This run uses the ASAP7 PDK with modified .lib files. The gates' delay, capacitance and power values were changed, so the results differ from those of the original ASAP7. The other PDK files (.lef, .gds, wire RC) are unchanged.

File: src/rtl/clock_pkg.sv
// ---------------------------------------------------------------------------
// clock_pkg
// Shared definitions for the DigitalClock key front end.
//   KEY_MODE / KEY_INC / KEY_ALARM_OFF : bit positions of the keys in key_n
//   db_state_t                         : per-key debounce FSM state
//   ms_to_cycles()                     : milliseconds -> clock cycles
// ---------------------------------------------------------------------------
package clock_pkg;

   localparam int KEY_MODE      = 0;
   localparam int KEY_INC       = 1;
   localparam int KEY_ALARM_OFF = 2;

   typedef enum logic [1:0] {
      DB_IDLE       = 2'd0,  // debounced released
      DB_PRESS_WAIT = 2'd1,  // raw low, waiting for it to stay low
      DB_HELD       = 2'd2,  // debounced pressed
      DB_REL_WAIT   = 2'd3   // raw high, waiting for it to stay high
   } db_state_t;

   function automatic int ms_to_cycles(input int clk_hz, input int ms);
      return (clk_hz / 1000) * ms;
   endfunction

endpackage

File: src/rtl/key_debounce_ch.sv
// ---------------------------------------------------------------------------
// key_debounce_ch
// One key: two-flop synchroniser, 4-state debounce FSM, saturating stability
// counter and (with KEY_REPEAT_EN defined) an auto-repeat counter while held.
//   clk           : system clock
//   rst           : synchronous active-high reset
//   key_n         : raw asynchronous key, 0 = pressed
//   level         : debounced state, 1 = pressed
//   press_pulse   : one-cycle pulse on debounced press (and on repeats)
//   release_pulse : one-cycle pulse on debounced release
//   state         : current FSM state (debug visibility)
// Optional feature macro: KEY_REPEAT_EN
// ---------------------------------------------------------------------------
module key_debounce_ch
   import clock_pkg::*;
#(
   parameter int DB_CYCLES = 20
`ifdef KEY_REPEAT_EN
   ,
   parameter int REPEAT_DELAY = 50,
   parameter int REPEAT_RATE  = 20
`endif
) (
   input  logic      clk,
   input  logic      rst,
   input  logic      key_n,
   output logic      level,
   output logic      press_pulse,
   output logic      release_pulse,
   output db_state_t state
);

   localparam int            CW       = $clog2(DB_CYCLES + 1);
   localparam logic [CW-1:0] CNT_LAST = CW'(DB_CYCLES - 1);

   logic          sync_meta;
   logic          sync_n;     // synchronised raw key, still active-low
   db_state_t     state_nx;
   logic [CW-1:0] cnt;
   logic [CW-1:0] cnt_nx;
   logic          level_nx;
   logic          press_nx;
   logic          release_nx;
   logic          rep_fire;

   // Synchroniser resets to "released" so reset never looks like a press edge.
   always_ff @(posedge clk) begin
      if (rst) begin
         sync_meta <= 1'b1;
         sync_n    <= 1'b1;
      end else begin
         sync_meta <= key_n;
         sync_n    <= sync_meta;
      end
   end

   always_ff @(posedge clk) begin
      if (rst) begin
         state         <= DB_IDLE;
         cnt           <= '0;
         level         <= 1'b0;
         press_pulse   <= 1'b0;
         release_pulse <= 1'b0;
      end else begin
         state         <= state_nx;
         cnt           <= cnt_nx;
         level         <= level_nx;
         press_pulse   <= press_nx;
         release_pulse <= release_nx;
      end
   end

   // The counter only advances while below CNT_LAST; reaching it ends the
   // wait, so it saturates by construction and never wraps.
   always_comb begin
      state_nx   = state;
      cnt_nx     = cnt;
      level_nx   = level;
      press_nx   = 1'b0;
      release_nx = 1'b0;
      case (state)
         DB_IDLE: begin
            if (!sync_n) begin
               state_nx = DB_PRESS_WAIT;
               cnt_nx   = '0;
            end
         end
         DB_PRESS_WAIT: begin
            if (sync_n) begin
               state_nx = DB_IDLE;
            end else if (cnt == CNT_LAST) begin
               state_nx = DB_HELD;
               press_nx = 1'b1;
               level_nx = 1'b1;
            end else begin
               cnt_nx = cnt + CW'(1);
            end
         end
         DB_HELD: begin
            // A repeat due on the same cycle the key starts releasing still fires.
            press_nx = rep_fire;
            if (sync_n) begin
               state_nx = DB_REL_WAIT;
               cnt_nx   = '0;
            end
         end
         DB_REL_WAIT: begin
            if (!sync_n) begin
               state_nx = DB_HELD;
            end else if (cnt == CNT_LAST) begin
               state_nx   = DB_IDLE;
               release_nx = 1'b1;
               level_nx   = 1'b0;
            end else begin
               cnt_nx = cnt + CW'(1);
            end
         end
         default: state_nx = DB_IDLE;
      endcase
   end

`ifdef KEY_REPEAT_EN
   localparam int            RMAX       = (REPEAT_DELAY > REPEAT_RATE) ? REPEAT_DELAY : REPEAT_RATE;
   localparam int            RW         = $clog2(RMAX + 1);
   localparam logic [RW-1:0] DELAY_LAST = RW'(REPEAT_DELAY - 1);
   localparam logic [RW-1:0] RATE_LAST  = RW'(REPEAT_RATE - 1);

   logic [RW-1:0] rep_cnt;
   logic          rep_first;  // next repeat uses the long initial delay

   assign rep_fire = (state == DB_HELD) &&
                     (rep_cnt == (rep_first ? DELAY_LAST : RATE_LAST));

   always_ff @(posedge clk) begin
      if (rst || (state != DB_HELD)) begin
         rep_cnt   <= '0;
         rep_first <= 1'b1;
      end else if (rep_fire) begin
         rep_cnt   <= '0;
         rep_first <= 1'b0;
      end else begin
         rep_cnt <= rep_cnt + RW'(1);
      end
   end
`else
   assign rep_fire = 1'b0;
`endif

endmodule

File: src/rtl/key_debounce.sv
// ---------------------------------------------------------------------------
// key_debounce
// Conditions NUM_KEYS active-low push-buttons into clean debounced levels and
// single-cycle press/release pulses (bit 0 = mode, 1 = inc, 2 = alarm_off).
//   clk         : system clock, rising edge
//   rst         : synchronous active-high reset
//   key_n       : raw asynchronous keys, 0 = pressed
//   key_level   : debounced state, 1 = pressed
//   key_press   : one-cycle pulse per debounced press (and repeats if enabled)
//   key_release : one-cycle pulse per debounced release
//   key_state   : per-key FSM state, 2 bits per key (debug visibility)
// Optional feature macro: KEY_REPEAT_EN (auto-repeat of key_press while held)
// ---------------------------------------------------------------------------
module key_debounce
   import clock_pkg::*;
#(
   parameter int CLK_HZ          = 50_000_000,
   parameter int DEBOUNCE_MS     = 10,
   parameter int NUM_KEYS        = 3,
   parameter int REPEAT_DELAY_MS = 500,
   parameter int REPEAT_RATE_MS  = 100
) (
   input  logic                  clk,
   input  logic                  rst,
   input  logic [NUM_KEYS-1:0]   key_n,
   output logic [NUM_KEYS-1:0]   key_level,
   output logic [NUM_KEYS-1:0]   key_press,
   output logic [NUM_KEYS-1:0]   key_release,
   output logic [2*NUM_KEYS-1:0] key_state
);

   localparam int DB_CYCLES    = ms_to_cycles(CLK_HZ, DEBOUNCE_MS);
   localparam int REPEAT_DELAY = ms_to_cycles(CLK_HZ, REPEAT_DELAY_MS);
   localparam int REPEAT_RATE  = ms_to_cycles(CLK_HZ, REPEAT_RATE_MS);

   // A zero-length window would make the counter compare against -1.
   if ((DB_CYCLES < 1) || (REPEAT_DELAY < 1) || (REPEAT_RATE < 1)) begin : g_bad_cfg
      $error("key_debounce: timing parameters must give at least one cycle");
   end

   for (genvar i = 0; i < NUM_KEYS; i++) begin : g_key
      db_state_t ch_state;

      key_debounce_ch #(
         .DB_CYCLES    (DB_CYCLES)
`ifdef KEY_REPEAT_EN
         ,
         .REPEAT_DELAY (REPEAT_DELAY),
         .REPEAT_RATE  (REPEAT_RATE)
`endif
      ) u_ch (
         .clk           (clk),
         .rst           (rst),
         .key_n         (key_n[i]),
         .level         (key_level[i]),
         .press_pulse   (key_press[i]),
         .release_pulse (key_release[i]),
         .state         (ch_state)
      );

      assign key_state[2*i +: 2] = ch_state;
   end

endmodule
File: config.mk
export PLATFORM = asap7
export DESIGN_NAME = key_debounce
export DESIGN_NICKNAME = d
export VERILOG_FILES = /design/src/rtl/clock_pkg.sv /design/src/rtl/key_debounce_ch.sv /design/src/rtl/key_debounce.sv
export SDC_FILE = /design/constraint.sdc
export NUM_CORES = 1
export LEC_CHECK = 0
export ABC_AREA = 1
export BC_NLDM_LIB_FILES = /design/modified/asap7sc7p5t_AO_RVT_FF_nldm_211120.lib /design/modified/asap7sc7p5t_INVBUF_RVT_FF_nldm_220122.lib /design/modified/asap7sc7p5t_OA_RVT_FF_nldm_211120.lib /design/modified/asap7sc7p5t_SIMPLE_RVT_FF_nldm_211120.lib /design/modified/asap7sc7p5t_SEQ_RVT_FF_nldm_220123.lib
export BUFFER_PORTS_ARGS = -buffer_cell BUFx2_ASAP7_75t_R
export CELL_PAD_IN_SITES_DETAIL_PLACEMENT = 0
export CELL_PAD_IN_SITES_GLOBAL_PLACEMENT = 1
export CORE_MARGIN = 1
export CORE_UTILIZATION = 45
export CORNER = BC
export CTS_BUF_LIST = BUFx8_ASAP7_75t_R
export DETAILED_ROUTE_END_ITERATION = 8
export PLACE_DENSITY = 0.82
export SLEW_MARGIN = 20
export SYNTH_ARGS = -nofsm -noshare
export SYNTH_HDL_FRONTEND = slang
export SYNTH_SLANG_ARGS = --single-unit
File: constraint.sdc
# times in ps, capacitances in fF
create_clock -name clk -period 140 [get_ports clk]
set_input_delay 0 -clock clk [delete_from_list [all_inputs] [get_ports clk]]
set_output_delay 0 -clock clk [all_outputs]
set_load 5 [all_outputs]
File: asap7_excerpts/config.mk
# Some lines of asap7/config.mk
# The design's config.mk overrides what is set with ?=.
export DONT_USE_CELLS          = *x1p*_ASAP7* *xp*_ASAP7*
export DONT_USE_CELLS          += SDF* ICG*
export IO_PLACER_H             ?= M4
export IO_PLACER_V             ?= M5
export MIN_ROUTING_LAYER       ?= M2
export MIN_CLK_ROUTING_LAYER   ?= M4
export MAX_ROUTING_LAYER       ?= M7
File: asap7_excerpts/tech.lef
# Some lines of asap7/lef/asap7_tech_1x_201209.lef
LAYER M1
  TYPE ROUTING ;
  DIRECTION VERTICAL ;
  PITCH 0.036 ;
  WIDTH 0.018 ;
END M1
LAYER M2
  TYPE ROUTING ;
  DIRECTION HORIZONTAL ;
  WIDTH 0.018 ;
  PITCH 0.045 0.036 ;
END M2
LAYER M3
  TYPE ROUTING ;
  DIRECTION VERTICAL ;
  PITCH 0.036 ;
  WIDTH 0.018 ;
END M3
LAYER M4
  TYPE ROUTING ;
  DIRECTION HORIZONTAL ;
  PITCH 0.048 ;
  WIDTH 0.024 ;
END M4
LAYER M5
  TYPE ROUTING ;
  DIRECTION VERTICAL ;
  PITCH 0.048 ;
  WIDTH 0.024 ;
END M5
LAYER M6
  TYPE ROUTING ;
  DIRECTION HORIZONTAL ;
  PITCH 0.064 ;
  WIDTH 0.032 ;
END M6
LAYER M7
  TYPE ROUTING ;
  DIRECTION VERTICAL ;
  PITCH 0.064 ;
  WIDTH 0.032 ;
  TYPE ROUTING ;
  DIRECTION VERTICAL ;
END M7
# Some lines of asap7/lef/asap7sc7p5t_28_R_1x_220121a.lef
SITE asap7sc7p5t
  CLASS CORE ;
  SIZE 0.054 BY 0.270 ;
END asap7sc7p5t
File: asap7_excerpts/setRC.tcl
# Some lines of asap7/setRC.tcl
# kohm/um and fF/um, for estimates until the routed wires are extracted.
set_layer_rc -layer M2 -resistance 4.62311E-02 -capacitance 1.84542E-01
set_layer_rc -layer M3 -resistance 3.63251E-02 -capacitance 1.53955E-01
set_layer_rc -layer M4 -resistance 2.03083E-02 -capacitance 1.89434E-01
set_layer_rc -layer M5 -resistance 1.93005E-02 -capacitance 1.71593E-01
set_layer_rc -layer M6 -resistance 1.18619E-02 -capacitance 1.76146E-01
set_layer_rc -layer M7 -resistance 1.25311E-02 -capacitance 1.47030E-01
set_wire_rc -signal -resistance 3.23151E-02 -capacitance 1.73323E-01
set_wire_rc -clock -resistance 5.13971E-02 -capacitance 1.44549E-01
File: asap7_excerpts/modified/cells.lib
/* Modified .lib (not the original ASAP7 values) */
/* Excerpt of the modified library that the flow read. It holds, for a selection of cell families,
   the type with the most instances after synthesis of the first run. It also covers part of the
   worst setup path after layout of the first run. Delay tables are given for some arcs of that
   path, cut to the rows and columns near its slews and loads. Further tables are examples, with
   their first few index points only. Units and nominal conditions, the same in each file, are given
   once. Everything else is left out. */
/* /design/modified/asap7sc7p5t_AO_RVT_FF_nldm_211120.lib (modified) */
library (asap7sc7p5t_AO_RVT_FF_nldm_211120) {
  delay_model : table_lookup;
  capacitive_load_unit (1,ff);
  leakage_power_unit : "1pW";
  time_unit : "1ps";
  voltage_unit : "1V";
  nom_voltage : 0.77;
  lu_table_template (delay_template_7x7_x1) {
    variable_1 : input_net_transition;
    variable_2 : total_output_net_capacitance;
  }
  power_lut_template (power_template_7x7_x1) {
    variable_1 : input_transition_time;
    variable_2 : total_output_net_capacitance;
  }
  cell (AOI21x1_ASAP7_75t_R) {
    area : 0.11664;
    leakage_power () {
      value : 58.9786;
    }
    pin (Y) {
      direction : output;
      function : "(!A1 * !B) + (!A2 * !B)";
      timing () {
        related_pin : "A1";
        timing_sense : negative_unate;
        timing_type : combinational;
        cell_rise (delay_template_7x7_x1) {
          index_1 ("20, 40");
          index_2 ("0.36, 0.72, 1.44");
          values ( \
            "5.81824, 6.76002, 8.4414", \
            "7.16489, 8.33796, 10.3649" \
          );
        }
      }
      internal_power () {
        related_pin : "B";
        when : "(!A1 * !A2)";
        rise_power (power_template_7x7_x1) {
          index_1 ("5, 10");
          index_2 ("0.36, 0.72, 1.44");
          values ( \
            "0.35728, 0.36254, 0.368007", \
            "0.351267, 0.354186, 0.359334" \
          );
        }
      }
    }
    pin (A1) {
      direction : input;
      capacitance : 1.12821;
    }
    pin (A2) {
      direction : input;
      capacitance : 0.991691;
    }
    pin (B) {
      direction : input;
      capacitance : 1.12987;
    }
  }
}
/* /design/modified/asap7sc7p5t_INVBUF_RVT_FF_nldm_220122.lib (modified) */
library (asap7sc7p5t_INVBUF_RVT_FF_nldm_211120) {
  lu_table_template (delay_template_7x7_x1) {
    variable_1 : input_net_transition;
    variable_2 : total_output_net_capacitance;
  }
  cell (BUFx2_ASAP7_75t_R) {
    area : 0.0729;
    leakage_power () {
      value : 31.3123;
    }
    pin (Y) {
      direction : output;
      function : "A";
    }
    pin (A) {
      direction : input;
      capacitance : 0.490486;
    }
  }
  cell (BUFx6f_ASAP7_75t_R) {
    area : 0.1458;
    pin (Y) {
      direction : output;
      function : "A";
      timing () {
        related_pin : "A";
        timing_sense : positive_unate;
        timing_type : combinational;
        cell_fall (delay_template_7x7_x1) {
          index_1 ("10, 20");
          index_2 ("5.76, 11.52, 23.04, 46.08");
          values ( \
            "9.29014, 11.0019, 14.0102, 19.7414", \
            "11.2125, 12.8929, 15.8995, 21.6459" \
          );
        }
      }
    }
    pin (A) {
      direction : input;
      capacitance : 1.13319;
    }
  }
  cell (INVx1_ASAP7_75t_R) {
    area : 0.04374;
    leakage_power () {
      value : 13.0465;
    }
    pin (Y) {
      direction : output;
      function : "!A";
      timing () {
        related_pin : "A";
        timing_sense : negative_unate;
        timing_type : combinational;
        cell_rise (delay_template_7x7_x1) {
          index_1 ("10, 20");
          index_2 ("0.72, 1.44, 2.88");
          values ( \
            "5.15819, 6.84248, 9.8188", \
            "6.77535, 9.01259, 12.538" \
          );
        }
      }
    }
    pin (A) {
      direction : input;
      capacitance : 0.663205;
    }
  }
}
/* /design/modified/asap7sc7p5t_OA_RVT_FF_nldm_211120.lib (modified) */
library (asap7sc7p5t_OA_RVT_FF_nldm_211120) {
  lu_table_template (delay_template_7x7_x1) {
    variable_1 : input_net_transition;
    variable_2 : total_output_net_capacitance;
  }
  cell (OAI21x1_ASAP7_75t_R) {
    area : 0.11664;
    leakage_power () {
      value : 41.2086;
    }
    pin (Y) {
      direction : output;
      function : "(!A1 * !A2) + (!B)";
      timing () {
        related_pin : "A1";
        timing_sense : negative_unate;
        timing_type : combinational;
        cell_rise (delay_template_7x7_x1) {
          index_1 ("5, 10");
          index_2 ("0.72, 1.44, 2.88");
          values ( \
            "7.16665, 8.96764, 12.4522", \
            "8.58175, 10.3545, 13.8497" \
          );
        }
      }
    }
    pin (A1) {
      direction : input;
      capacitance : 1.01615;
    }
    pin (A2) {
      direction : input;
      capacitance : 0.884714;
    }
    pin (B) {
      direction : input;
      capacitance : 1.13069;
    }
  }
}
/* /design/modified/asap7sc7p5t_SIMPLE_RVT_FF_nldm_211120.lib (modified) */
library (asap7sc7p5t_SIMPLE_RVT_FF_nldm_250407) {
  lu_table_template (delay_template_7x7) {
    variable_1 : input_net_transition;
    variable_2 : total_output_net_capacitance;
  }
  power_lut_template (power_template_7x7) {
    variable_1 : input_transition_time;
    variable_2 : total_output_net_capacitance;
  }
  cell (AND3x1_ASAP7_75t_R) {
    area : 0.08748;
    cell_leakage_power : 45.7824;
    leakage_power () {
      value : 45.7824;
    }
    pin (Y) {
      direction : output;
      function : "(A * B * C)";
      timing () {
        related_pin : "A";
        timing_sense : positive_unate;
        timing_type : combinational;
        cell_rise (delay_template_7x7) {
          index_1 ("5, 10");
          index_2 ("0.72, 1.44, 2.88");
          values ( \
            "14.5913, 16.9628, 21.0122", \
            "15.7546, 18.1128, 22.156" \
          );
        }
      }
    }
    pin (A) {
      direction : input;
      capacitance : 0.823186;
    }
    pin (B) {
      direction : input;
      capacitance : 0.771683;
    }
    pin (C) {
      direction : input;
      capacitance : 0.813225;
    }
  }
  cell (NAND2x1_ASAP7_75t_R) {
    area : 0.08748;
    cell_leakage_power : 42.3532;
    leakage_power () {
      value : 42.3532;
    }
    pin (Y) {
      direction : output;
      function : "(!A) + (!B)";
      timing () {
        related_pin : "A";
        timing_sense : negative_unate;
        timing_type : combinational;
        cell_rise (delay_template_7x7) {
          index_1 ("5, 10");
          index_2 ("0.72, 1.44, 2.88, 5.76");
          values ( \
            "7.13454, 8.97662, 12.5574, 19.5915", \
            "8.64246, 10.4955, 14.1007, 21.1607" \
          );
        }
      }
    }
    pin (A) {
      direction : input;
      capacitance : 1.30557;
    }
    pin (B) {
      direction : input;
      capacitance : 1.30747;
    }
  }
  cell (NOR2x1_ASAP7_75t_R) {
    area : 0.08748;
    cell_leakage_power : 21.1015;
    leakage_power () {
      value : 21.1015;
    }
    pin (Y) {
      direction : output;
      function : "(!A * !B)";
      timing () {
        related_pin : "A";
        timing_sense : negative_unate;
        timing_type : combinational;
        cell_fall (delay_template_7x7) {
          index_1 ("5, 10, 20");
          index_2 ("0.72, 1.44, 2.88, 5.76");
          values ( \
            "5.01591, 6.30066, 8.77997, 13.6426", \
            "6.1017, 7.39915, 9.89323, 14.7763", \
            "7.75332, 9.39802, 12.1564, 17.0694" \
          );
        }
      }
      timing () {
        related_pin : "B";
        timing_sense : negative_unate;
        timing_type : combinational;
        cell_fall (delay_template_7x7) {
          index_1 ("10, 20, 40");
          index_2 ("0.72, 1.44, 2.88");
          values ( \
            "5.10749, 6.53207, 9.05702", \
            "6.34341, 8.22708, 11.2394", \
            "8.00366, 10.4522, 14.4053" \
          );
        }
      }
      internal_power () {
        related_pin : "B";
        rise_power (power_template_7x7) {
          index_1 ("5, 10");
          index_2 ("0.72, 1.44");
          values ( \
            "0.571121, 0.58432", \
            "0.556447, 0.567393" \
          );
        }
      }
    }
    pin (A) {
      direction : input;
      capacitance : 1.24196;
    }
    pin (B) {
      direction : input;
      capacitance : 1.25878;
    }
  }
  cell (OR4x1_ASAP7_75t_R) {
    area : 0.10206;
    cell_leakage_power : 32.7792;
    leakage_power () {
      value : 32.7792;
    }
    pin (Y) {
      direction : output;
      function : "(A) + (B) + (C) + (D)";
      timing () {
        related_pin : "A";
        timing_sense : positive_unate;
        timing_type : combinational;
        cell_rise (delay_template_7x7) {
          index_1 ("5, 10, 20");
          index_2 ("0.72, 1.44");
          values ( \
            "7.04837, 8.50367", \
            "8.05546, 9.51251", \
            "9.4437, 10.9298" \
          );
        }
      }
    }
    pin (A) {
      direction : input;
      capacitance : 0.781747;
    }
    pin (B) {
      direction : input;
      capacitance : 0.730238;
    }
    pin (C) {
      direction : input;
      capacitance : 0.728677;
    }
    pin (D) {
      direction : input;
      capacitance : 0.750227;
    }
  }
  cell (XOR2x2_ASAP7_75t_R) {
    area : 0.16038;
    cell_leakage_power : 108.827;
    leakage_power () {
      value : 108.827;
    }
    pin (Y) {
      direction : output;
      function : "(A * !B) + (!A * B)";
      timing () {
        related_pin : "A";
        timing_sense : non_unate;
        timing_type : combinational;
        cell_rise (delay_template_7x7) {
          index_1 ("5, 10, 20");
          index_2 ("1.44, 2.88");
          values ( \
            "24.6444, 27.4026", \
            "26.2099, 28.9724", \
            "28.9324, 31.6973" \
          );
        }
      }
    }
    pin (A) {
      direction : input;
      capacitance : 0.965951;
    }
    pin (B) {
      direction : input;
      capacitance : 1.04929;
    }
  }
}
/* /design/modified/asap7sc7p5t_SEQ_RVT_FF_nldm_220123.lib (modified) */
library (asap7sc7p5t_SEQ_RVT_FF_nldm_220123) {
  lu_table_template (delay_template_7x7) {
    variable_1 : input_net_transition;
    variable_2 : total_output_net_capacitance;
  }
  power_lut_template (passive_power_template_7x1) {
    variable_1 : input_transition_time;
  }
  cell (DFFHQNx1_ASAP7_75t_R) {
    area : 0.2916;
    leakage_power () {
      value : 78.363;
    }
    pin (QN) {
      direction : output;
      function : "IQN";
      timing () {
        related_pin : "CLK";
        timing_sense : non_unate;
        timing_type : rising_edge;
        cell_rise (delay_template_7x7) {
          index_1 ("5, 10, 20");
          index_2 ("1.44, 2.88");
          values ( \
            "35.2319, 40.4063", \
            "36.6883, 41.8686", \
            "39.1638, 44.3372" \
          );
        }
      }
    }
    pin (CLK) {
      direction : input;
      capacitance : 0.50113;
      internal_power () {
        when : "(!D * !QN)";
        fall_power (passive_power_template_7x1) {
          index_1 ("5, 10, 20");
          values ( \
            "0.82483, 0.818172, 0.812246" \
          );
        }
      }
    }
    pin (D) {
      direction : input;
      capacitance : 0.596496;
    }
    ff (IQN,IQNN) {
      clocked_on : "CLK";
      next_state : "!D";
    }
  }
}
# results with the modified .lib
== Word level (Yosys, flattened, before mapping) ==
Cells that the tools add are included.
Widths: inputs -> output; s select.
Word-level totals
  register bits after elaboration: 78
  bits in latches: 0
  RAM bits: 0
  ROM bits: 0
  logic and storage cells: 147
  memories: 0
Cells by class
  $add $sub $neg: 3
  multipliers: 0
  div/mod/pow operators: 0
  $lt $le $gt $ge: 0
  equality and inequality tests: 36
  shift-type cells: 0
  muxes and demuxes: 57
  bitwise operators: 9
  reduce and logical (&&, ||, !) cells: 21
Operator list (number)
  $mux 19: 15
  $pmux 19 s4: 3
  $add 19x1->19 const B: 3
  $eq 19x19->1 const B: 3
  $mux 2: 18
  $ne 2x1->1 const B: 12
  $pmux 2 s4: 3
  $reduce_and 4->1: 6
  $reduce_or 3->1: 6
  $mux 1: 15
  $reduce_and 5->1: 3
  $eq 2x2->1 const B: 6
  $ne 2x2->1 const B: 6
  $ne 3x1->1 const B: 3
  $ne 3x3->1 const B: 3
  $not 1->1: 9
  $eq 2x1->1 const B: 3
  $logic_not 2->1: 3
  $pmux 1 s2: 3
  $reduce_bool 2->1: 3

== Logic depth before layout (Yosys ltp) ==
Gate-level depths: netlist of the first run.
  depth in word-level cells: 4
  gate-level depth with buffers: 11
  depth with buffers taken out: 10

== Modules after synthesis ==
Synthesis of the first run repeated with hierarchy kept, for this count alone.
Second synthesis, totals
  cell total of the unflattened synthesis: 796
  area total of the unflattened synthesis: 93.152 um^2
By module, submodules not included
  key_debounce_ch at g_key[0].u_ch ...: times used 2, cells an instance 263, area an instance 30.764 um^2, seq. area each 7.582 um^2
  key_debounce_ch at g_key[2].u_ch: times used 1, cells an instance 270, area an instance 31.624 um^2, seq. area each 7.582 um^2

== Worst setup path before layout of the first run ==
OpenSTA, ideal clock, no wires.
  path kind: register to register
  from: register g_key[0].u_ch.cnt[5]
  to: register g_key[0].u_ch.cnt[14]
  setup time: 14.1 ps
  data arrival time: 138.8 ps
  required time: 125.9 ps
  setup slack: -13.0 ps
  cell stages (with the launch flop): 10
  buffers on the path: 0
  clock period less this slack: 153.0 ps
  cell sequence: DFFHQNx1 NAND2x2 NOR2x2 NAND2x2 NOR2x2 AOI21x1 INVx5 NOR2x2 NOR2x2 NOR2x2
On the way
  longest elaborated chain between the ends: 4
  elaborated cells between the ends (all ways): 6
Ends and longest elaborated chain
  start, declared: RTL line key_debounce_ch.sv:39  | logic [CW-1:0] cnt;
  start signal, assigned: RTL line key_debounce_ch.sv:66  | cnt <= cnt_nx;
  $add 19x1->19 or $eq 19x19->1 (tied branches)
  $mux 19 *: RTL line key_debounce_ch.sv:91, key_debounce_ch.sv:110
  $mux 19 (on tied branches): RTL line key_debounce_ch.sv:108, key_debounce_ch.sv:89
  $pmux 19 s4 *: RTL line key_debounce_ch.sv:81  | case (state)
Mark *: on every way between the ends. The rest lies on a longest branch, timed or not. The select of a mux whose other input is x is not followed.
A chain may end at the register's enable or synchronous reset.

== Final worst setup path of the first run ==
  from: register g_key[1].u_ch.cnt[13]
  to: register g_key[1].u_ch.cnt[14]
On the way
  longest elaborated chain between the ends: 4
  elaborated cells between the ends (all ways): 6
Ends and longest elaborated chain (RTL line)
  start, declared: key_debounce_ch.sv:39
  start signal, assigned: key_debounce_ch.sv:66
  $add 19x1->19 or $eq 19x19->1 (tied branches)
  $mux 19 *: key_debounce_ch.sv:91, key_debounce_ch.sv:110
  $mux 19 (on tied branches): key_debounce_ch.sv:108, key_debounce_ch.sv:89
  $pmux 19 s4 *: key_debounce_ch.sv:81
Marks and branches as above.

== Use of the excerpt's cells after synthesis of the first run ==
Cells by type
  NOR2x1: number 116, area of all instances 10.148 um^2
  INVx1: number 108, area of all instances 4.724 um^2
  DFFHQNx1: number 78, area of all instances 22.745 um^2
  AOI21x1: number 77, area of all instances 8.981 um^2
  NAND2x1: number 66, area of all instances 5.774 um^2
  BUFx2: number 26, area of all instances 1.895 um^2
  OR4x1: number 22, area of all instances 2.245 um^2
  OAI21x1: number 20, area of all instances 2.333 um^2
  BUFx6f: number 8, area of all instances 1.166 um^2
  AND3x1: number 7, area of all instances 0.612 um^2
  XOR2x2: number 3, area of all instances 0.481 um^2
  types not in the excerpt (23): number 153, area of all instances 17.540 um^2
  all cells: number 684, area of all instances 78.645 um^2

== Worst setup path after layout of the first run, arc by arc ==
Loads are pin plus wire capacitance. Wire resistance can move a delay away from a plain table lookup.
Start of the path
  path kind: register to register
  clock arrival at the launching flip-flop: 24.4 ps
Arcs
  DFFHQNx1: arc CLK->QN, edges rise->rise, input wire delay 0.0 ps, input slew 8.5 ps, load capacitance 1.99 fF, cell delay 38.2 ps
  NOR2x1: arc A->Y, edges rise->fall, input wire delay 0.1 ps, input slew 19.8 ps, load capacitance 2.07 fF, cell delay 10.5 ps
  INVx1: arc A->Y, edges fall->rise, input wire delay 0.1 ps, input slew 12.2 ps, load capacitance 1.29 fF, cell delay 6.9 ps
  NOR2x1: arc A->Y, edges rise->fall, input wire delay 0.1 ps, input slew 8.7 ps, load capacitance 1.76 fF, cell delay 7.6 ps
  NAND2x1: arc A->Y, edges fall->rise, input wire delay 0.3 ps, input slew 9.7 ps, load capacitance 2.55 fF, cell delay 13.0 ps
  NOR2x1: arc B->Y, edges rise->fall, input wire delay 0.5 ps, input slew 19.1 ps, load capacitance 1.06 fF, cell delay 7.1 ps
  AOI21x1: arc A2->Y, edges fall->rise, input wire delay 0.1 ps, input slew 7.7 ps, load capacitance 2.67 fF, cell delay 9.3 ps
  NOR2x1: arc B->Y, edges rise->fall, input wire delay 0.3 ps, input slew 16.1 ps, load capacitance 1.97 fF, cell delay 8.5 ps
  BUFx6f: arc A->Y, edges fall->fall, input wire delay 0.1 ps, input slew 11.3 ps, load capacitance 14.97 fF, cell delay 9.3 ps
  AOI21x1: arc A1->Y, edges fall->rise, input wire delay 7.2 ps, input slew 24.3 ps, load capacitance 1.41 fF, cell delay 8.7 ps
  NOR2x1: arc B->Y, edges rise->fall, input wire delay 0.1 ps, input slew 10.7 ps, load capacitance 1.01 fF, cell delay 5.7 ps
End of the path
  data arrival time: 158.3 ps
  required time: 159.6 ps
  setup slack: 1.3 ps

# results with the modified .lib
==> impl_results.md, run 1 <==
- Status: complete, no violations
- Largest net degree at the start of global routing: 33
- Root buffer cell: BUFx8
- Worst-path maximum fanout: 11
- Fill cell count: slightly below 900
- DR DRC count: 0
- ANT nets after route: 0
- Yosys reg bits: 78
- Worst Setup Path Type: flip-flop to flip-flop
- Area delta synth->final: 21.2%
- Final Critical Period: 139 ps
- H-tree Lvls: 3
- Critical path required time: 160 ps
- R2R cell count: 10
- Vias in the first global route: between 5000 and 6000
- RSZ-0062 raised after global routing: true
- Antenna cells: 0
- Count of final max-slew check failures: 0
- Share of synthesized registers carrying an async set or reset: 0
- Die Wd: about 15 µm
- Share of cells above drive strength 1: 0.350
- Compound-Gate Fraction of Synth Area: 0.210
- Fin area: 95.3 µm²
- Fmax achieved: 7210 MHz
- Hold Crit Endpoint: g_key[2].u_ch.sync_meta$_SDFF_PP1_
- DRT Pass-1 Iters: 3
- Nets: roughly 800
- Core Footprint: between 150 and 200 µm²
- Leak Pwr: around 32 nW
- Sequential area share after synthesis: 0.289
- Adder-Cell Fraction of Synth Area: 0
- Min-delay src: key_n[2]
- Clk buf depth: 2
- Hold Path Depth: 5
- Cell Area, Synth: ~79 µm²
- Cell taking the most area after synthesis: DFFHQNx1
- Total gr overflow: 0
- MaxCap Viol Count: 0
- Syn Inst Count: roughly 700
- Syn_area_per_cell: 0.115 µm²
- Final Cycle Share: 0.991
- XOR/XNOR Fraction of Synth Area: 0.00612
- Site Rows: 48
- Worst-path clk slew: ~10 ps
- Placed instance area: 90.3 µm²
- Synth Flop Type: DFFHQNx1
- Combinational family with the most area after synthesis: simple AND/OR/NAND/NOR gates
- Top cells by count, synth: NOR2x1, INVx1, DFFHQNx1, AOI21x1, NAND2x1
- R2r setup slk: 1 ps
- Count leader, synth: NOR2x1
- Yosys warns: 1
- CP endpoint kind: flip-flop
- Routed vias: between 5000 and 6000
- First-pass GRT wire length: about 2.4 mm
- Die area: between 200 and 250 µm²
- Total GRT Usage: 0.0765
- Final HPWL DP: 1.10 mm
- Initial Util: 0.461
- Startpoint types: flip-flop
- Synth top area share: 0.289
- Worst slew pin tran: between 40 and 50 ps
- Syn_nets: just under 700
- Setup WS post-layout: 1.30 ps
- Synth area leaders: DFFHQNx1, NOR2x1, AOI21x1
- PwrDens: between 20000 and 25000 nW/µm²
- Peak supply drop: ~6.8 mV
- CTS tree: built
- Gpl congestion: around 0.56
- Dpl cells: 860
- Buffers on Ports: 19
- Finished Layout Cells: about 900
- Hold Violations, Final: 0
- Crit path arrival time: 158 ps
- Sinks on Clock Net: 78
- Pre-CTS WS: -0.323 ps
- Worst-Skew Late Latency: approximately 25 ps
- Clock Skews: about 2.6 ps
- Final WL: 1.39 mm
- Simple-gate portion of the synthesized area: 0.363
- Iteration-0 DRC Markers: 77
- Crit Reg-Reg Startpoint: g_key[1].u_ch.cnt[13]$_SDFFE_PP0P_
- Total CTS buffers: 9
- RR Endpoint: g_key[1].u_ch.cnt[14]$_SDFFE_PP0P_
- Final setup viols: 0
- Yosys cell types: 34
- Die height: about 15 µm
- Setup TNS: 0 ps
- Min-Delay Path Class: input port to flip-flop
- Top-level port count: 20
- Worst slew margin: 0.874
- Routed wire per std cell: 1.53 µm
- DR vias/cell: just over 6
[layout by cell type, fill, tap and decap left out, types with 3 or more instances in the layout]
master	n
AND2x2	5
AND3x1	5
AND4x1	3
AO21x1	29
AO31x2	3
AOI211x1	4
AOI21x1	77
AOI22x1	3
BUFx2	32
BUFx3	110
BUFx6f	14
BUFx8	10
DFFHQNx1	74
DFFHQNx2	4
INVx1	99
INVx2	19
INVx3	6
INVx4	4
NAND2x1	57
NAND2x2	21
NOR2x1	108
NOR2x2	24
NOR3x1	17
OA21x2	6
OAI21x1	20
OR2x2	12
OR3x1	4
OR4x1	22
XOR2x2	3
[worst max path at each step]
stage,startpoint,to,cells after the start
global route,g_key[1].u_ch.cnt[18]$_SDFFE_PP0P_,g_key[1].u_ch.cnt[13]$_SDFFE_PP0P_,10
CTS,g_key[1].u_ch.cnt[3]$_SDFFE_PP0P_,g_key[1].u_ch.cnt[17]$_SDFFE_PP0P_,9
finish,g_key[1].u_ch.cnt[13]$_SDFFE_PP0P_,g_key[1].u_ch.cnt[14]$_SDFFE_PP0P_,10
global placement,g_key[0].u_ch.cnt[12]$_SDFFE_PP0P_,g_key[0].u_ch.cnt[14]$_SDFFE_PP0P_,9
detailed placement,g_key[0].u_ch.cnt[15]$_SDFFE_PP0P_,g_key[0].u_ch.cnt[2]$_SDFFE_PP0P_,9
floorplan,g_key[0].u_ch.cnt[13]$_SDFFE_PP0P_,g_key[0].u_ch.cnt[14]$_SDFFE_PP0P_,10
[flip-flops by register name, summed over array words and instances, names as in the netlist]
name                      flops
g_key.u_ch.cnt               57
g_key.u_ch.sync_meta          3
g_key.u_ch.press_pulse        3
g_key.u_ch.sync_n             3
g_key.u_ch.state              6
g_key.u_ch.level              3
g_key.u_ch.release_pulse      3
[stage by stage]
step | util | hold WS, ps | power [mW]
2_1_floorplan | - | 0.839 | 1.09
3_3_place_gp | 0.529 | 5.07 | 1.12
3_5_place_dp | 0.529 | 5.05 | 1.12
4_1_cts | 0.549 | 1.28 | 1.95
5_1_grt | 0.558 | 1.07 | 1.99
6_report | 0.558 | 1.24 | 1.95
[kinds of logic after synthesis]
kind of cell | after synthesis
buffers and inverters | 174
AO/OA/AOI/OAI | 144
XOR/XNOR | 3
flip-flops | 78
AND/OR/NAND/NOR | 285
[power by group]
| part | switching, mW | total (mW) | leakage [nW] | internal (mW) |
|---|---|---|---|---|
| Combinational | 0.0777 | 0.143 | 25.0 | 0.0654 |
| Sequential | 0.00363 | 0.966 | 6.69 | 0.962 |
| Clock | 0.334 | 0.840 | 0.709 | 0.506 |
| Total | 0.415 | 1.95 | 32.4 | 1.53 |
[worst max-delay path, stage by stage, from the launching register on]
cell and delay (ps):
DFFHQNx1 38, NOR2x1 11, INVx1 7, NOR2x1 8
NAND2x1 13, NOR2x1 7, AOI21x1 9, NOR2x1 9
BUFx6f 9, AOI21x1 9, NOR2x1 6
[cell type report]
class	instances	area [µm²]	area share
inverters	125	6.02	0.0632
clock buffers	10	1.75	0.0184
repair buffers	157	14.3	0.150
flip-flops and latches	78	22.8	0.239
clock inverters	6	0.744	0.00780
well taps	96	2.80	0.0294
multi-input cells	432	46.9	0.493
[layer usage]
layer,routed length (µm),GRT usage
M5,29,0.0204
M7,0,0
M6,0,0
M2,554,0.170
M3,729,0.165
M4,73,0.0132
[what timing repair did]
item / in CTS / in global routing
endpoints found under the hold margin: 21 / 0
resized for setup: 0 / 8
setup buffers: 0 / 13
endpoints found under the setup margin: 0 / 31
hold buffers: 13 / 0
No activity file was read; power rests on OpenSTA's default activity.
==> run 2: changes to the inputs <==
CORE_ASPECT_RATIO = 1.4   (was default)
# results with the modified .lib
==> run 2 against run 1 <==
Against the previous run: sequential power barely moved; worst hold slack improved by 0.54 ps; cell count rose by 3.7%; non-clock buffer count rose by 16.
==> impl_results.md, run 2 (same netlist as run 1, synthesis figures left out) <==
- Placed instance area: 91.7 µm² (+1.5%)
- CTS tree: built
- Final HPWL DP: 1.16 mm (+5.4%)
- Final setup viols: 0 (unchanged)
- Largest net degree at the start of global routing: 27 (-18%)
- Routed wire per std cell: 1.54 µm (+0.31%)
- Clk buf depth: 2 (unchanged)
- RSZ-0062 raised after global routing: true
- DR vias/cell: 5.92 (-2.9%)
- DR DRC count: 0 (unchanged)
- Final Cycle Share: 0.982 (-0.00893)
- Fin area: 96.8 µm² (+1.5%)
- Max reg flops: 57 (unchanged)
- Gpl congestion: 0.545 (-2.5%)
- Core Footprint: 171 µm² (+0.26%)
- CP endpoint kind: flip-flop
- R2R cell count: 8 (-2)
- PwrDens: 19400 nW/µm² (-5.1%)
- Biggest register: g_key.u_ch.cnt
- Nets: 824 (+2.0%)
- Critical path required time: 154 ps (-5 ps)
- MaxCap Viol Count: 0 (unchanged)
- Min-delay src: key_n[1]
- Largest regs: g_key.u_ch.cnt: 57 flops, g_key.u_ch.state: 6 flops
- Buffers on Ports: 19 (unchanged)
- Die Wd: 13.2 µm (-13%)
- Top-level port count: 20 (unchanged)
- Worst Setup Path Type: flip-flop to flip-flop
- Final WL: 1.44 mm (+4.0%)
- R2r setup slk: 3 ps (about the same)
- First-pass GRT wire length: 2.43 mm (+2.9%)
- Share of cells above drive strength 1: 0.357 (+0.00698)
- Fmax achieved: 7280 MHz (+0.91%)
- H-tree Lvls: 3 (unchanged)
- RR Endpoint: g_key[1].u_ch.cnt[18]$_SDFFE_PP0P_
- DRT Pass-1 Iters: 3 (unchanged)
- Most common cell after layout, fill and taps aside: BUFx3
- ANT nets after route: 0 (unchanged)
- Hold Path Depth: 5 (unchanged)
- Worst-path maximum fanout: 7 (-4)
- Die area: 232 µm² (+0.32%)
- Area delta synth->final: 23.1%
- Crit path arrival time: 152 ps (-7 ps)
- Clock Skews: 2.35 ps (-0.202 ps)
- Sinks on Clock Net: 78 (unchanged)
- Setup WS post-layout: 2.55 ps (+1.25 ps)
- Initial Util: 0.459 (-0.00118)
- Min-Delay Path Class: input port to flip-flop
- Routed vias: 5548 (+0.65%)
- Worst slew pin tran: 47.6 ps (+7.20 ps)
- Total gr overflow: 0 (unchanged)
- Antenna cells: 0 (unchanged)
- Status: complete, no violations
- Pre-CTS WS: -1.57 ps (-1.25 ps)
- Site Rows: 57 (+19%)
- Die height: 17.6 µm (+16%)
- Final Critical Period: 137 ps (-1.25 ps)
- Worst slew margin: 0.851 (-0.0225)
- Root buffer cell: BUFx8
- Hold Crit Endpoint: g_key[1].u_ch.sync_meta$_SDFF_PP1_
- Vias in the first global route: 5502 (+1.8%)
- Worst-Skew Late Latency: 25 ps (about the same)
- Peak supply drop: 9.32 mV (+37%)
- Most frequent cells in the layout: BUFx3, NOR2x1, INVx1, AOI21x1, DFFHQNx1
- Crit Reg-Reg Startpoint: g_key[1].u_ch.cnt[3]$_SDFFE_PP0P_
- Iteration-0 DRC Markers: 70 (-9.1%)
- Total GRT Usage: 0.0795 (+0.00304)
- Total CTS buffers: 9 (unchanged)
- Worst-path clk slew: 10 ps (about the same)
- Count of final max-slew check failures: 0 (unchanged)
- Leak Pwr: 33.3 nW (+2.7%)
- Hold Violations, Final: 0 (unchanged)
- Startpoint types: flip-flop
[run 2: area by class of cell]
| type | instances | area, µm² |
|---|---|---|
| Clock buffer | 9 | 1.57 |
| Tap cell | 114 | 3.32 |
| Multi-Input combinational cell | 432 | 46.9 |
| Timing Repair Buffer | 173 | 15.8 |
| Inverter | 125 | 5.99 |
| Fill cell | 902 | 74.4 |
| Sequential cell | 78 | 22.8 |
| Clock inverter | 6 | 0.467 |
[run 2: power by group]
part	internal (mW)	switching [mW]
Combinational	0.0629	0.0771
Sequential	0.963	0.00326
Clock	0.451	0.320
Total	1.48	0.400
[run 2: how the worst max path moves through the flow]
stage	startpoint	end	slack, ps	cells after the start
after floorplan	g_key[0].u_ch.cnt[13]$_SDFFE_PP0P_	g_key[0].u_ch.cnt[14]$_SDFFE_PP0P_	-12	10
after global placement	g_key[0].u_ch.cnt[15]$_SDFFE_PP0P_	g_key[0].u_ch.cnt[10]$_SDFFE_PP0P_	0.4	9
after detailed placement	g_key[0].u_ch.cnt[13]$_SDFFE_PP0P_	g_key[0].u_ch.cnt[10]$_SDFFE_PP0P_	-2	9
after CTS	g_key[1].u_ch.cnt[3]$_SDFFE_PP0P_	g_key[1].u_ch.cnt[17]$_SDFFE_PP0P_	0.4	9
after global routing	g_key[1].u_ch.cnt[3]$_SDFFE_PP0P_	g_key[1].u_ch.cnt[17]$_SDFFE_PP0P_	-1	9
final	g_key[1].u_ch.cnt[3]$_SDFFE_PP0P_	g_key[1].u_ch.cnt[18]$_SDFFE_PP0P_	3	8
[run 2: metrics by stage]
| step | power, mW | hold WS, ps | std cells | setup TNS [ps] | utilization |
|---|---|---|---|---|---|
| floorplan | 1.09 | 0.839 | 684 | -307 | - |
| global placement | 1.12 | 8.26 | 890 | 0 | 0.536 |
| detailed placement | 1.12 | 8.36 | 890 | -7.25 | 0.536 |
| CTS | 1.89 | 0.655 | 919 | 0 | 0.554 |
| global route | 1.91 | 0.443 | 937 | -4.64 | 0.565 |
| finish | 1.88 | 1.79 | 937 | 0 | 0.565 |
[run 2: critical path: stages, from the launching register on]
cell and delay (ps):
DFFHQNx1 39, NOR2x1 13, NAND2x2 16, NOR2x2 11
AO31x2 17, BUFx3 10, NOR2x1 6, NAND2x1 6
AOI21x1 6
[run 2: metal layers]
| layer | global-route usage | up-vias | wire length (µm) |
|---|---|---|---|
| M3 | 0.196 | 144 | 842 |
| M2 | 0.150 | 2994 | 515 |
| M1 | - | 2388 | - |
| M5 | 0.0179 | 0 | 24 |
| M4 | 0.0162 | 22 | 59 |
| M6 | 0 | 0 | 0 |
| M7 | 0 | - | 0 |
[run 2: what timing repair did]
item / 4_1_cts / 5_1_grt
pin swaps: 3 / 23
gates resized for setup: 1 / 5
setup buffers: 2 / 18
hold buffers: 12 / 0
hold endpoints to repair: 10 / 0
endpoints found under the setup margin: 3 / 26
==> run 3: changes to the inputs <==
CTS_CLUSTER_DIAMETER = 8   (was default)
REMOVE_ABC_BUFFERS = 1   (was default)
# results with the modified .lib
==> run 3 against run 2 <==
Against the previous run: via count decreased by 0.34%; global-route usage is 0.14 points lower; sequential power about the same; clock-buffer cell count unchanged; wire length fell by 2.2%; first-iteration DRC count increased by 37%; cell count fell by 2.6%; critical endpoint is now g_key[2].u_ch.cnt[14]$_SDFFE_PP0P_.
==> impl_results.md, run 3 (same netlist as run 1, synthesis figures left out) <==
- M2 Wirelength: 515 µm (unchanged)
- Min-delay src: key_n[2]
- Nets: 799 (-3.0%)
- Final Critical Period: 136 ps (-1.10 ps)
- Buffers on Ports: 19 (unchanged)
- Hold Crit Endpoint: g_key[2].u_ch.sync_meta$_SDFF_PP1_
- Clk buf depth: 2 (unchanged)
- Sinks on Clock Net: 78 (unchanged)
- MaxCap Viol Count: 0 (unchanged)
- Leak Pwr: 31.8 nW (-4.5%)
- First-pass GRT wire length: 2.36 mm (-2.6%)
- Share of cells above drive strength 1: 0.308 (-0.0493)
- Routed wire per std cell: 1.54 µm (+0.42%)
- Worst-path maximum fanout: 8 (+1)
- Antenna cells: 0 (unchanged)
- Int Power: 1.49 mW (+0.58%)
- Largest net degree at the start of global routing: 22 (-19%)
- Worst slew pin tran: 40.1 ps (-7.50 ps)
- Final core occ: 0.547 (-0.0184)
- Final WL: 1.41 mm (-2.2%)
- Gpl congestion: 0.543 (-0.35%)
- Top routing layer in use: M5
- Worst Setup SP: g_key[2].u_ch.cnt[2]$_SDFFE_PP0P_
- CTS tree: built
- Crit Reg-Reg Startpoint: g_key[2].u_ch.cnt[2]$_SDFFE_PP0P_
- Final Cycle Share: 0.974 (-0.00783)
- Site Rows: 57 (unchanged)
- Root buffer cell: BUFx8
- Gate power share: 0.070 (-0.005)
- Iteration-0 DRC Markers: 96 (+37%)
- PwrDens: 20300 nW/µm² (+4.6%)
- DRT Pass-1 Iters: 4 (+1)
- Core Footprint: 171 µm² (unchanged)
- CP endpoint kind: flip-flop
- Peak supply drop: 11.2 mV (+20%)
- RSZ-0062 raised after global routing: true
- Finished Layout Cells: 913 (-2.6%)
- Hold Violations, Final: 0 (unchanged)
- Worst Setup Path Type: flip-flop to flip-flop
- Critical path required time: 156 ps (about the same)
- Die Wd: 13.2 µm (unchanged)
- Fmax achieved: 7330 MHz (+0.80%)
- Die height: 17.6 µm (unchanged)
- R2R cell count: 8 (unchanged)
- Clock Skews: 2.38 ps (+0.0301 ps)
- Startpoint types: flip-flop
- Hold Path Depth: 5 (unchanged)
- DR DRC count: 0 (unchanged)
- DR vias/cell: 6.06 (+2.3%)
- Top-level port count: 20 (unchanged)
- Total GRT Usage: 0.0781 (-0.00142)
- Fill cell count: 915 (+1.4%)
- Most frequent cells in the layout: NOR2x1, INVx1, BUFx3, DFFHQNx1, AOI21x1
- Biggest register: g_key.u_ch.cnt
- H-tree Lvls: 3 (unchanged)
- Initial Util: 0.459 (unchanged)
- Setup WS post-layout: 3.65 ps (+1.10 ps)
- M4 WL: 56 µm (-5.1%)
- Most common cell after layout, fill and taps aside: NOR2x1
- Worst slew margin: 0.875 (+0.0234)
- Total CTS buffers: 9 (unchanged)
- Min-Delay Path Class: input port to flip-flop
- Die area: 232 µm² (unchanged)
- Dpl cells: 872 (-2.0%)
- RR Endpoint: g_key[2].u_ch.cnt[14]$_SDFFE_PP0P_
- Final setup viols: 0 (unchanged)
- Net Switching: 0.413 mW (+3.4%)
- Routed vias: 5529 (-0.34%)
- Total gr overflow: 0 (unchanged)
- Pre-CTS WS: -1.29 ps (+0.281 ps)
- Switching Fraction: 0.218 (+0.00461)
- Status: complete, no violations
- Vias in the first global route: 5373 (-2.3%)
- Worst-path clk slew: 10 ps (about the same)
- Clock power frac: 0.422 (+0.011)
- Max reg flops: 57 (unchanged)
- Crit path arrival time: 152 ps (about the same)
- Final HPWL DP: 1.13 mm (-2.2%)
- ANT nets after route: 0 (unchanged)
- R2r setup slk: 4 ps (about the same)
- Largest regs: g_key.u_ch.cnt: 57 flops, g_key.u_ch.state: 6 flops
- Area delta synth->final: 19.1%
- Count of final max-slew check failures: 0 (unchanged)
- Worst-Skew Late Latency: 26 ps (about the same)
- Power consumption: 1.90 mW (+1.2%)
- Seq pwr share: 0.508 (-0.007)
- DR WL M3: 811 µm (-3.7%)
[run 3: cell types whose count changed in the layout (fill, tap and decap cells not counted), moves of 2 or more]
| cell | delta |
|---|---|
| DFFHQNx1 | +4 |
| NOR2x1 | +6 |
| DFFHQNx2 | -4 |
| INVx5 | +2 |
| INVx2 | -5 |
| AND3x1 | +2 |
| NAND2x1 | +6 |
| NOR2x2 | -6 |
| AND3x4 | -2 |
| NAND2x2 | -6 |
| BUFx3 | -24 |
| INVx1 | +5 |
[run 3: worst max path at each step]
stage	cells after the start	slack, ps	endpoint
3_3_place_gp	9	2	g_key[2].u_ch.cnt[14]$_SDFFE_PP0P_
2_1_floorplan	9	-61	g_key[0].u_ch.cnt[14]$_SDFFE_PP0P_
5_1_grt	10	-1	g_key[1].u_ch.cnt[12]$_SDFFE_PP0P_
6_report	8	4	g_key[2].u_ch.cnt[14]$_SDFFE_PP0P_
4_1_cts	10	0.8	g_key[1].u_ch.cnt[17]$_SDFFE_PP0P_
3_5_place_dp	9	-1	g_key[0].u_ch.cnt[14]$_SDFFE_PP0P_
[run 3: metal layers]
layer	track usage	vias to the layer above
M4	0.0148	22
M7	0	-
M1	-	2340
M5	0.0218	0
M3	0.187	167
M2	0.152	3000
M6	0	0
[run 3: area by class of cell]
| type | count | area (µm²) | area share |
|---|---|---|---|
| clock inverters | 7 | 0.612 | 0.00654 |
| flip-flops and latches | 78 | 22.7 | 0.243 |
| well taps | 114 | 3.32 | 0.0355 |
| inverters | 125 | 5.90 | 0.0631 |
| multi-input cells | 432 | 45.8 | 0.489 |
| repair buffers | 148 | 13.7 | 0.146 |
| clock buffers | 9 | 1.57 | 0.0168 |
[run 3: worst max-delay path, stage by stage (launching register included)]
cell      delay, ps
DFFHQNx1         42
NOR2x2           14
NAND3x2          13
INVx1             9
AO31x2           15
BUFx3            12
NOR2x1            8
INVx1             5
AOI21x1           5
[run 3: power by group through the flow]
stage | Combinational (mW) | Clock [mW] | Sequential (mW)
floorplan | 0.0737 | 0 | 0.991
global placement | 0.123 | 0 | 0.989
detailed placement | 0.123 | 0 | 0.989
CTS | 0.132 | 0.810 | 0.967
global route | 0.138 | 0.833 | 0.964
finish | 0.133 | 0.801 | 0.965
[run 3: repair_timing]
item	CTS	global route
setup endpoints to repair	0	27
hold buffers	11	0
endpoints found under the hold margin	23	0
setup buffers	0	14
resized for setup	0	8
[run 3: metrics by stage]
stage                     hold WS [ps]  cell area (µm²)  TNS (ps)
after floorplan                  -5.98             74.2     -2164
after global placement            7.94             89.0         0
after detailed placement          7.91             89.0     -1.29
after CTS                        0.990             92.0         0
after global routing             0.702             93.6     -2.94
final                            0.879             93.6         0
